<file path="config.mk">
export PLATFORM = ihp-sg13g2
export DESIGN_NAME = control_unit
export DESIGN_NICKNAME = d
export VERILOG_FILES = /design/src/rtl/control_unit.sv
export SDC_FILE = /design/constraint.sdc
export NUM_CORES = 1
export LEC_CHECK = 0
export BUFFER_PORTS_ARGS = -buffer_cell sg13g2_buf_1
export CAP_MARGIN = 20
export CORE_MARGIN = 20
export CORE_UTILIZATION = 28
export DETAILED_ROUTE_END_ITERATION = 12
export PLACE_DENSITY_LB_ADDON = 0.05
export SYNTH_ARGS = -nofsm -noshare
export SYNTH_HDL_FRONTEND = slang
export SYNTH_SLANG_ARGS = --single-unit
</file>
<file path="constraint.sdc">
create_clock -name clk -period 0.96 [get_ports clk]
set_input_delay 0.288 -clock clk [delete_from_list [all_inputs] [get_ports clk]]
set_output_delay 0.288 -clock clk [all_outputs]
set_load 0.01 [all_outputs]
</file>
<file path="src/rtl/control_unit.sv">
`timescale 1ns/1ps
// control_unit: three-cycle fetch/decode/execute sequencer that drives the
// datapath control inputs from a 16-bit instruction register.
module control_unit #(
  parameter int PC_WIDTH    = 8,
  parameter int RADDR_WIDTH = 4
) (
  input  logic                   clk,
  input  logic                   rst,
  input  logic                   run,
  output logic [PC_WIDTH-1:0]    imem_addr,
  input  logic [15:0]            imem_data,
  output logic                   alu_en,
  output logic [2:0]             alu_opcode,
  output logic [RADDR_WIDTH-1:0] ra_addr,
  output logic [RADDR_WIDTH-1:0] rb_addr,
  output logic [RADDR_WIDTH-1:0] write_addr,
  output logic [7:0]             user_write_data,
  output logic                   write_en,
  input  logic                   alu_zero,
  input  logic                   alu_carry,
  output logic                   flag_z,
  output logic                   flag_c,
  output logic                   halted
);

  typedef enum logic [2:0] {
    S_IDLE,
    S_FETCH,
    S_DECODE,
    S_EXEC,
    S_HALTED
  } state_e;

  state_e              state_q, state_d;
  logic [PC_WIDTH-1:0] pc_q, pc_d;
  logic [15:0]         ir_q, ir_d;
  logic                flag_z_q, flag_z_d;
  logic                flag_c_q, flag_c_d;

  logic is_alu, is_ldi, is_jmp, is_bz, is_bc, is_halt, take_jump;

  assign is_alu    = ~ir_q[15];
  assign is_ldi    = (ir_q[15:12] == 4'b1000);
  assign is_jmp    = (ir_q[15:12] == 4'b1001);
  assign is_bz     = (ir_q[15:12] == 4'b1010);
  assign is_bc     = (ir_q[15:12] == 4'b1011);
  assign is_halt   = (ir_q[15:12] == 4'b1111);
  // Branches test the flags latched by an earlier ALU op, not the live ALU flags.
  assign take_jump = is_jmp | (is_bz & flag_z_q) | (is_bc & flag_c_q);

  // NOTE: sequential state uses non-blocking assignments so every register
  // samples the pre-edge values of the others, independent of statement order.
  always_ff @(posedge clk or posedge rst) begin
    if (rst) begin
      state_q  <= S_IDLE;
      pc_q     <= '0;
      ir_q     <= '0;
      flag_z_q <= 1'b0;
      flag_c_q <= 1'b0;
    end else begin
      state_q  <= state_d;
      pc_q     <= pc_d;
      ir_q     <= ir_d;
      flag_z_q <= flag_z_d;
      flag_c_q <= flag_c_d;
    end
  end

  // NOTE: every signal written here gets a default first so no path through
  // the case statement leaves it unassigned, which would infer a latch.
  always_comb begin
    state_d  = state_q;
    pc_d     = pc_q;
    ir_d     = ir_q;
    flag_z_d = flag_z_q;
    flag_c_d = flag_c_q;
    write_en = 1'b0;
    alu_en   = 1'b0;
    unique case (state_q)
      S_IDLE: begin
        if (run) state_d = S_FETCH;
      end
      S_FETCH: begin
        state_d = S_DECODE;
      end
      S_DECODE: begin
        ir_d    = imem_data;
        state_d = S_EXEC;
      end
      S_EXEC: begin
        write_en = is_alu | is_ldi;
        alu_en   = is_alu;
        if (is_halt) begin
          state_d = S_HALTED;
        end else begin
          state_d = run ? S_FETCH : S_IDLE;
          if (is_alu) begin
            flag_z_d = alu_zero;
            flag_c_d = alu_carry;
          end
          if (take_jump) pc_d = PC_WIDTH'(ir_q[7:0]);
          else           pc_d = pc_q + PC_WIDTH'(1);
        end
      end
      S_HALTED: begin
        state_d = S_HALTED;
      end
      default: begin
        state_d = S_IDLE;
      end
    endcase
  end

  assign imem_addr       = pc_q;
  assign alu_opcode      = ir_q[14:12];
  assign write_addr      = RADDR_WIDTH'(ir_q[11:8]);
  assign ra_addr         = RADDR_WIDTH'(ir_q[7:4]);
  assign rb_addr         = RADDR_WIDTH'(ir_q[3:0]);
  assign user_write_data = ir_q[7:0];
  assign flag_z          = flag_z_q;
  assign flag_c          = flag_c_q;
  assign halted          = (state_q == S_HALTED);

endmodule
</file>
* Yosys cells after proc, flatten, opt, wreduce, memory -nomap -nowiden
Cells that the tools add are included.
** Storage, ports and cells
- Bits in registers :: 29
- Output and inout port bits :: 36
- Logic and storage cells :: 33
- Bits of input ports :: 21
** Cells by class
- Bitwise gates (word level) :: 7
- Muxes and demuxes :: 7
- Add/subtract/negate cells :: 1
- Eq/ne operators :: 10
- Reduce and logical (&&, ||, !) cells :: 3
** Operators with widths (number)
- $eq A4 B4 Y1 const B :: 5
- $pmux W3 S5 :: 1
- $add A8 B1 Y8 const B :: 1
- $mux W8 :: 1
- $eq A3 B2 Y1 const B :: 2
- $mux W3 :: 2
- $eq A3 B1 Y1 const B :: 1
- $eq A3 B3 Y1 const B :: 1
- $logic_not A3 Y1 :: 1
- $mux W1 :: 3
- $or A1 B1 Y1 :: 3
- $reduce_and A3 Y1 :: 1
- $and A1 B1 Y1 :: 2
- $ne A2 B2 Y1 const B :: 1
- $not A1 Y1 :: 2
- $reduce_and A2 Y1 :: 1

* Logic depth before layout (Yosys ltp)
Gate-level depths: netlist (run 1).
- Depth after elaboration :: 5
- Mapped depth :: 7
- Depth with buffers taken out :: 5

* Worst setup path after synthesis (run 1)
OpenSTA, ideal clock, no wires.
- Path kind :: reg2reg
- Start :: register ir_q[13]
- End :: register pc_q[5] (netlist: imem_addr[5])
- Setup time :: 0.128 ns
- Cell stages (with the launch flop) :: 8
- Clock period less this slack :: 0.955 ns
- Buffers on the path :: 2
- Arrival :: 0.827 ns
- Data required time :: 0.832 ns
- Path slack :: 0.005 ns
- Path through :: dfrbpq_1 > nor2b_2 > a22oi_1 > buf_4 > or2_1 > buf_8 > a21o_1 > a22oi_1
** On the way
- Cells in the longest elaborated chain, start to end :: 5
- Elaborated cells between the ends (all ways) :: 11
- Classes of those cells :: eq/ne (4); mux (1); bitwise (5); reduce/logical (1)
** RTL lines
- start: declaration :: RTL line 37 : logic [15:0] ir_q, ir_d;
- start signal: assignment :: RTL line 64 : ir_q <= ir_d;
- $eq A4 B4 Y1 :: RTL line 46 : assign is_bz = (ir_q[15:12] == 4'b1010);
- $and A1 B1 Y1 :: RTL line 50 : assign take_jump = is_jmp | (is_bz & flag_z_q) | (is_bc & flag_c_q);
- $or A1 B1 Y1 (2 in a row) :: RTL line 50
- $mux W8 :: RTL line 102 : if (take_jump) pc_d = PC_WIDTH'(ir_q[7:0]);
- end signal: assignment :: RTL line 63 : pc_q <= pc_d;
- end: declaration :: RTL line 36 : logic [PC_WIDTH-1:0] pc_q, pc_d;
Parallel ways exist; a longest one is shown, timed or not.
A chain may end at the register's enable or synchronous reset.

* Final worst setup path (run 1)
- Start :: register ir_q[14]
- End :: output write_en
** On the way
- Cells in the longest elaborated chain, start to end :: 3
** RTL lines
- $eq A4 B4 Y1 :: RTL line 44 : assign is_ldi = (ir_q[15:12] == 4'b1000);
- $or A1 B1 Y1 :: RTL line 92 : write_en = is_alu | is_ldi;
- $mux W1 :: RTL line 80 : unique case (state_q)
- end: declaration :: RTL line 19 : output logic write_en,
Every way passes these cells.

==> results of run 1 <==
[through the flow]
step | worst slack [ps] | setup TNS (ps) | hold WS, ps | util (%) | area (um^2)
final | -130 | -575 | 216 | 38.9 | 3580
after global routing | -193 | -2300 | 201 | 38.9 | 3580
after CTS | -131 | -861 | 205 | 37.7 | 3470
after detailed placement | -24.6 | -31.5 | 305 | 33.8 | 3120
after global placement | -12.8 | -13.5 | 303 | 33.8 | 3120
after floorplan | 5.23 | 0 | 271 | - | 2680
[worst max-delay path: cells and delay by family, from the launching register on]
kind	cells	cell delay, ps
DFF	1	190
AOI/OAI and AO/OA	1	70
and+or+nand+nor	1	150
buffers and inverters	2	170
[placed cells by master (no fill, tap or decap), types with 3 or more instances in the layout]
| cell | n |
|---|---|
| inv_2 | 3 |
| dfrbpq_1 | 27 |
| buf_8 | 5 |
| inv_1 | 10 |
| a21oi_1 | 3 |
| buf_1 | 80 |
| buf_2 | 23 |
| and2_1 | 4 |
| mux2_1 | 18 |
| nor2_1 | 6 |
| nand2b_1 | 3 |
| buf_4 | 11 |
| a22oi_1 | 6 |
| nor3_2 | 3 |
| o21ai_1 | 17 |
[layer usage]
metal / vias to the layer above / global-route usage [%] / share of wire, %
Metal5: - / 0 / 0
Metal2: 564 / 12.6 / 56
Metal1: 701 / - / -
Metal4: 0 / 0 / 0.75
Metal3: 12 / 6.84 / 43
[timing repair]
action                                 CTS  global route
gates resized for setup                 20            18
endpoints found under the hold margin    0             0
pin swaps                                6             6
setup buffers                           19             8
setup endpoints to repair               17            32
[registers in the layout, indices dropped and copies added, names as in the netlist]
register and cells:
ir_q 16, state_q 3, imem_addr 8, flag_c 1, flag_z 1
[report_power, final]
group	total, mW	switching (mW)	internal (mW)
combinational	2.57	1.17	1.39
clock	0.650	0.298	0.351
sequential	2.71	0.240	2.47
[layout make-up]
cell class | instances | area, um^2 | share of cell area, %
Sequential cell | 29 | 1420 | 39.8
Inverter | 10 | 59.9 | 1.67
Clock inverter | 3 | 16.3 | 0.456
Timing Repair Buffer | 111 | 982 | 27.4
Clock buffer | 9 | 131 | 3.65
Multi-Input combinational cell | 80 | 969 | 27.1
[worst max path at each step]
stage,from,end,slack (ps),depth (start not counted)
after floorplan,ir_q[13],imem_addr[5],5,7
after global placement,flag_c,imem_addr[7],-10,5
after detailed placement,flag_c,imem_addr[7],-20,5
after CTS,ir_q[14],write_en,-130,4
after global routing,ir_q[13],write_en,-190,4
final,ir_q[14],write_en,-130,4
[cells by family after synthesis]
group	Yosys count
buffers and inverters	37
and+or+nand+nor	32
AOI/OAI and AO/OA	29
DFF	29
muxes	18
xor gates and xnor gates	1
==> key figures, run 1 <==
CTS
  – Clock Tree Buf Depth: 2
  – H-tree levels: 3
  – CTS hold repair buffers: 0
  – TritonCTS clock tree: done
  – CTS Buf Count: 9
  – Clock-pin transition on the worst setup and hold timing paths: 40 ps
  – Clock net sink count: 29
  – Clock latency on the worst-skew pair: between 200 and 250 ps
  – Clk Tree Root Cell: buf_4

Logic synthesis
  – Share of the synthesized area in compound gates (AO/OA/AOI/OAI): 10.6%
  – Fraction of the mapped netlist area in simple logic gates: 12.1%
  – Most used standard cells in the synthesized netlist: 29 x dfrbpq_1, 23 x buf_1, 18 x mux2_1
  – Synth Cell Area: ~0.0027 mm^2
  – Most area-consuming cells after synthesis: dfrbpq_1 53%, mux2_1 12%, buf_1 6.2%, o21ai_1 5.8%, buf_8 2.6%
  – Netlist cell types: 27
  – Post-synthesis xor/xnor area fraction: 0.543%
  – Top cell type by total area after synthesis: dfrbpq_1
  – Combinational family with the most area after synthesis: multiplexers
  – Ys flop type: dfrbpq_1
  – Fraction of the yosys area taken by sequential cells: ~53%
  – Register bit count reported by yosys: 29
  – Area share of the largest cell type after synthesis: 53.1%
  – Synthesized instance count: roughly 150
  – Mapped Nets: 167
  – Number of warning messages in the yosys log: 1
  – Synthesized area divided by synthesized cell count: 18.3 um^2
  – Multiplexer area fraction after synthesis: between 10 and 15%
  – Cell with the most instances after synthesis: dfrbpq_1

STA
  – Worst clock skew: approximately 3 ps
  – Max Transition Viols Final: 0
  – Share of the clock period used by the worst path after layout: 114%
  – Tightest slew margin relative to the limit: 93.4%
  – Fin. Hold Viols: 0
  – Final setup margin: -130 ps
  – Unrepaired setup endpoints after global routing: true
  – Setup violators final: 10
  – Pins over their fanout limit: 0
  – Final min period: roughly 1100 ps
  – Slew @ Worst Pin: ~160 ps
  – Fmax: just over 900 MHz

Global route
  – GR Util All Layers: about 4.7%
  – Via count of the first global-routing pass: around 1400
  – Total gr overflow: 0
  – Largest net degree at the start of global routing: 9
  – Number of antenna violations at the first check in global routing: 0
  – Global-route wire length before repair: roughly 9.5 mm

Layout
  – Filler cell count: between 600 and 700
  – Layout cell share with drive strength beyond 1: approximately 23%
  – Growth of design area from synthesis to finish: 33.9%
  – Diodes inserted: 0
  – Final Instance Count excl. Fillers: approximately 240
  – Number of nets in the layout: around 260

Worst setup path
  – Slowest stage delay, CP: 190 ps
  – Category of the most critical setup path: reg2out
  – Critical path fanouts, max: 2
  – R2r endpoint: imem_addr[5]
  – Number of cells traversed by the worst register-to-register path: 6
  – Nature of the critical path endpoint: primary output
  – FF-to-FF Start: ir_q[13]
  – CP Data Arrival Time: roughly 800 ps
  – Critical path launch point type: flip-flop
  – Slack of the worst reg-to-reg path: -50 ps
  – Crit-path slowest cell: dfrbpq_2
  – Data required, critical path: 670 ps
  – Worst-path cell chain: buf_8 -> or3_1 -> a21oi_2 -> buf_2

Place
  – Placed insts: 207
  – Routability Congestion: approximately 0.52
  – Detailed-placement wirelength estimate: approximately 4.7 mm
  – Port Buf Inserts: 56

Floorplanning
  – Core area: between 0.009 and 0.01 mm^2
  – Initial core utilization: between 20% and 30%
  – Die height: 138 um
  – Area of the die: 0.0190 mm^2
  – Io pins: 57
  – Number of tap cells added at floorplan: 0
  – # rows: 25
  – Die Span X: around 140 um

Run
  – Number of violations of the max-capacitance limit: 0

Routing
  – TritonRoute pass-1 iters: 4
  – Number of DRC violations after detailed-routing iteration 0: 56
  – Wire length on Metal2: 3.37 mm
  – Vias: 1277
  – Remaining design rule violation count: 0
  – DR WL/cell: 24.7 um
  – Total Metal3 wirelength after detailed routing: ~2.6 mm
  – Remaining antenna violation count: 0
  – Metal4 routed WL: 45 um
  – Final routed wirelength across all metal layers: 5.97 mm
  – Avg Vias per Cell: between 5 and 6

Power and ir drop
  – Leak: 366 nW
  – Power density over cell area: between 1500 and 2000 mW/mm^2
  – Total chip power: between 5 and 6 mW
  – Worst VDD drop: between 10 and 15 mV

Worst hold path
  – Class of the tightest hold or removal check: in2reg
  – Min-delay src: imem_data[0]
  – Worst Hold Path Cells: 3
  – Hold worst-path end: ir_q[0]

Status
  – Failing checks: negative setup slack
  – Status: finished with violations
Note: power is estimated with default switching activity, not from simulation.
==> run 2: changes to the inputs <==
Settings changed: RECOVER_POWER set to 25.
==> run 2 against run 1 <==
  * The run still ends with negative setup slack unresolved
  * Register-to-register slack is essentially flat
  * Non-clock buffer count is the same
  * Clock power is essentially flat
  * First-iteration DRC count shrank 8.9%
  * Count of clock-buffer cells in the layout is the same
  * Power is essentially flat
  * Sequential cell count is the same
  * Sequential share of layout area grew 0.20 points
  * Global-route usage is the same
  * Worst setup slack is essentially flat
  * Final area shrank 0.51%
  * Critical path type unchanged
  * Largest cell class unchanged
  * Highest routed layer unchanged
==> key figures, run 2 (synthesis gave the netlist of run 1 again) <==
Status
  – Status: finished with violations (unchanged)
  – Failing checks: negative setup slack (unchanged)

Routing
  – Final routed wirelength across all metal layers: 5.96 mm (was 5.97 mm)
  – Metal4 routed WL: 16 um (was 45 um)
  – Max layer used: Metal4 (unchanged)
  – Avg Vias per Cell: 5.25 (was 5.28)
  – Total Metal3 wirelength after detailed routing: 2.54 mm (was 2.55 mm)
  – Remaining antenna violation count: 0 (unchanged)
  – Number of DRC violations after detailed-routing iteration 0: 51 (was 56)
  – Remaining design rule violation count: 0 (unchanged)
  – Vias: 1271 (was 1277)
  – TritonRoute pass-1 iters: 4 (unchanged)
  – DR WL/cell: 24.6 um (was 24.7 um)
  – Wire length on Metal2: 3.40 mm (was 3.37 mm)

Global route
  – Largest net degree at the start of global routing: 9 (unchanged)
  – Global-route wire length before repair: 9.45 mm (unchanged)
  – Via count of the first global-routing pass: 1431 (unchanged)
  – GR Util All Layers: 4.67% (unchanged)
  – Number of antenna violations at the first check in global routing: 0 (unchanged)
  – Total gr overflow: 0 (unchanged)

Worst setup path
  – Category of the most critical setup path: reg2out (unchanged)
  – CP Data Arrival Time: 800 ps (about the same)
  – Data required, critical path: 670 ps (about the same)
  – Critical path launch point type: flip-flop (unchanged)
  – Crit-path slowest cell: dfrbpq_2 (unchanged)
  – Nature of the critical path endpoint: primary output (unchanged)
  – Worst-path cell chain: buf_8 -> or3_1 -> a21oi_2 -> buf_2 (unchanged)
  – Slowest stage delay, CP: 190 ps (about the same)
  – Critical path fanouts, max: 2 (unchanged)
  – Cell family with the largest share of critical-path delay: flip-flops (unchanged)
  – CP Buf/Inv Count: 2 (unchanged)

Power and ir drop
  – Share of total power in combinational logic: 43.3% (about the same)
  – Switching power total: 1.72 mW (was 1.71 mW)
  – Sw Ratio: 29.0% (was 28.9%)
  – Clock network fraction of total power: 11.0% (about the same)
  – Power density over cell area: 1660 mW/mm^2 (was 1650 mW/mm^2)
  – Leak: 367 nW (was 366 nW)
  – Int Power: 4.21 mW (about the same)
  – Sequential group share of total power: 45.7% (about the same)
  – Worst VDD drop: 14.1 mV (about the same)
  – Total chip power: 5.92 mW (about the same)

STA
  – Share of the clock period used by the worst path after layout: 114% (about the same)
  – Max Transition Viols Final: 0 (unchanged)
  – Slew @ Worst Pin: 235 ps (was 165 ps)
  – Final setup margin: -130 ps (about the same)
  – Fmax: 918 MHz (about the same)
  – Worst clock skew: 3.19 ps (was 3.07 ps)
  – Final min period: 1090 ps (about the same)
  – Pins over their fanout limit: 0 (unchanged)
  – Unrepaired setup endpoints after global routing: true (unchanged)
  – Fin. Hold Viols: 0 (unchanged)
  – Setup violators final: 10 (unchanged)
  – Tightest slew margin relative to the limit: 90.6% (was 93.4%)

Floorplanning
  – Number of tap cells added at floorplan: 0 (unchanged)
  – Die height: 138 um (unchanged)
  – Die Span X: 138 um (unchanged)
  – Io pins: 57 (unchanged)
  – Initial core utilization: 29.0% (unchanged)
  – # rows: 25 (unchanged)
  – Area of the die: 0.0190 mm^2 (unchanged)
  – Core area: 0.00921 mm^2 (unchanged)

Place
  – Post-placement worst setup slack: -24.6 ps (unchanged)
  – Port Buf Inserts: 56 (unchanged)
  – Routability Congestion: 0.523 (unchanged)
  – Detailed-placement wirelength estimate: 4.71 mm (unchanged)
  – Post-placement cell area: 0.00312 mm^2 (unchanged)

CTS
  – Clk Tree Root Cell: buf_4 (unchanged)
  – CTS Buf Count: 9 (unchanged)
  – Clock net sink count: 29 (unchanged)
  – CTS hold repair buffers: 0 (unchanged)
  – H-tree levels: 3 (unchanged)
  – Clock-pin transition on the worst setup and hold timing paths: 40 ps (about the same)
  – TritonCTS clock tree: done (unchanged)
  – Clock Tree Buf Depth: 2 (unchanged)
  – Clock latency on the worst-skew pair: 220 ps (about the same)

Layout
  – Filler cell count: 611 (was 609)
  – Growth of design area from synthesis to finish: 33.2% (was 33.9%)
  – Diodes inserted: 0 (unchanged)
  – Layout cell share with drive strength beyond 1: 21.1% (was 22.7%)
  – Number of nets in the layout: 262 (unchanged)
  – Largest register FFs: 16 (unchanged)
  – Most frequent cells in the layout: 83 x buf_1, 27 x dfrbpq_1, 22 x buf_2 (was 80 x buf_1, 27 x dfrbpq_1, 23 x buf_2)
  – Largest Register: ir_q (unchanged)
  – Most common cell after layout, fill and taps aside: buf_1 (unchanged)
  – Post-Layout Inst Area: 0.00356 mm^2 (was 0.00358 mm^2)

Run
  – Number of violations of the max-capacitance limit: 0 (unchanged)

Worst hold path
  – Class of the tightest hold or removal check: in2reg (unchanged)
[run 2: cell types whose count changed in the layout (fill, tap and decap cells not counted)]
cell   delta
buf_1     +3
buf_4     -2
buf_2     -1
inv_1     +1
inv_2     -1
[run 2: layout make-up]
type / count / area [um^2] / area share, %
repair buffers: 111 / 965 / 27.1
inverters: 10 / 58.1 / 1.63
clock inverters: 3 / 16.3 / 0.458
flip-flops and latches: 29 / 1420 / 40.0
clock buffers: 9 / 131 / 3.67
multi-input cells: 80 / 969 / 27.2
[run 2: power groups by stage]
stage | Combinational (mW) | Clock [mW] | Sequential (mW)
floorplan | 1.44 | 0 | 2.75
global placement | 2.13 | 0 | 2.72
detailed placement | 2.13 | 0 | 2.74
CTS | 2.41 | 0.678 | 2.72
global route | 2.84 | 0.731 | 2.77
finish | 2.57 | 0.650 | 2.71
[run 2: worst reg2reg max path: cells and delay by family, from the launching register on]
kind,cells,stage delay [ps]
AO/OA/AOI/OAI,4,340
buffers and inverters,3,270
flip-flops,1,180
AND/OR/NAND/NOR,1,100
[run 2: what timing repair did]
| item | in CTS | in global routing |
|---|---|---|
| setup buffers | 19 | 8 |
| setup endpoints to repair | 17 | 32 |
| hold endpoints to repair | 0 | 0 |
| resized for setup | 20 | 18 |
| pin swaps | 6 | 6 |
[run 2: worst paths after layout]
check                          endpoint          from  cells past startpoint  slack (ps)
hold reg to reg                ir_q[11]      ir_q[11]                      1         320
setup / recovery               write_en      ir_q[14]                      4        -130
max in group asynchronous  imem_addr[0]           rst                      3         250
hold / removal                  ir_q[0]  imem_data[0]                      3         220
setup reg to reg           imem_addr[4]      ir_q[13]                      8         -60
min in group asynchronous       ir_q[5]           rst                      2         410
[run 2: through the flow]
step / util (%) / hold slack [ps] / setup TNS, ps / instances
after floorplan: - / 271 / 0 / 146
after global placement: 33.8 / 303 / -13.5 / 207
after detailed placement: 33.8 / 305 / -31.5 / 207
after CTS: 37.7 / 205 / -861 / 238
after global routing: 38.7 / 201 / -2300 / 242
final: 38.7 / 216 / -640 / 242
[run 2: layer usage]
layer   up-vias  global-route usage, %
Metal1      701                      -
Metal2      562                   12.6
Metal3        8                   6.84
Metal4        0                      0
Metal5        -                      0
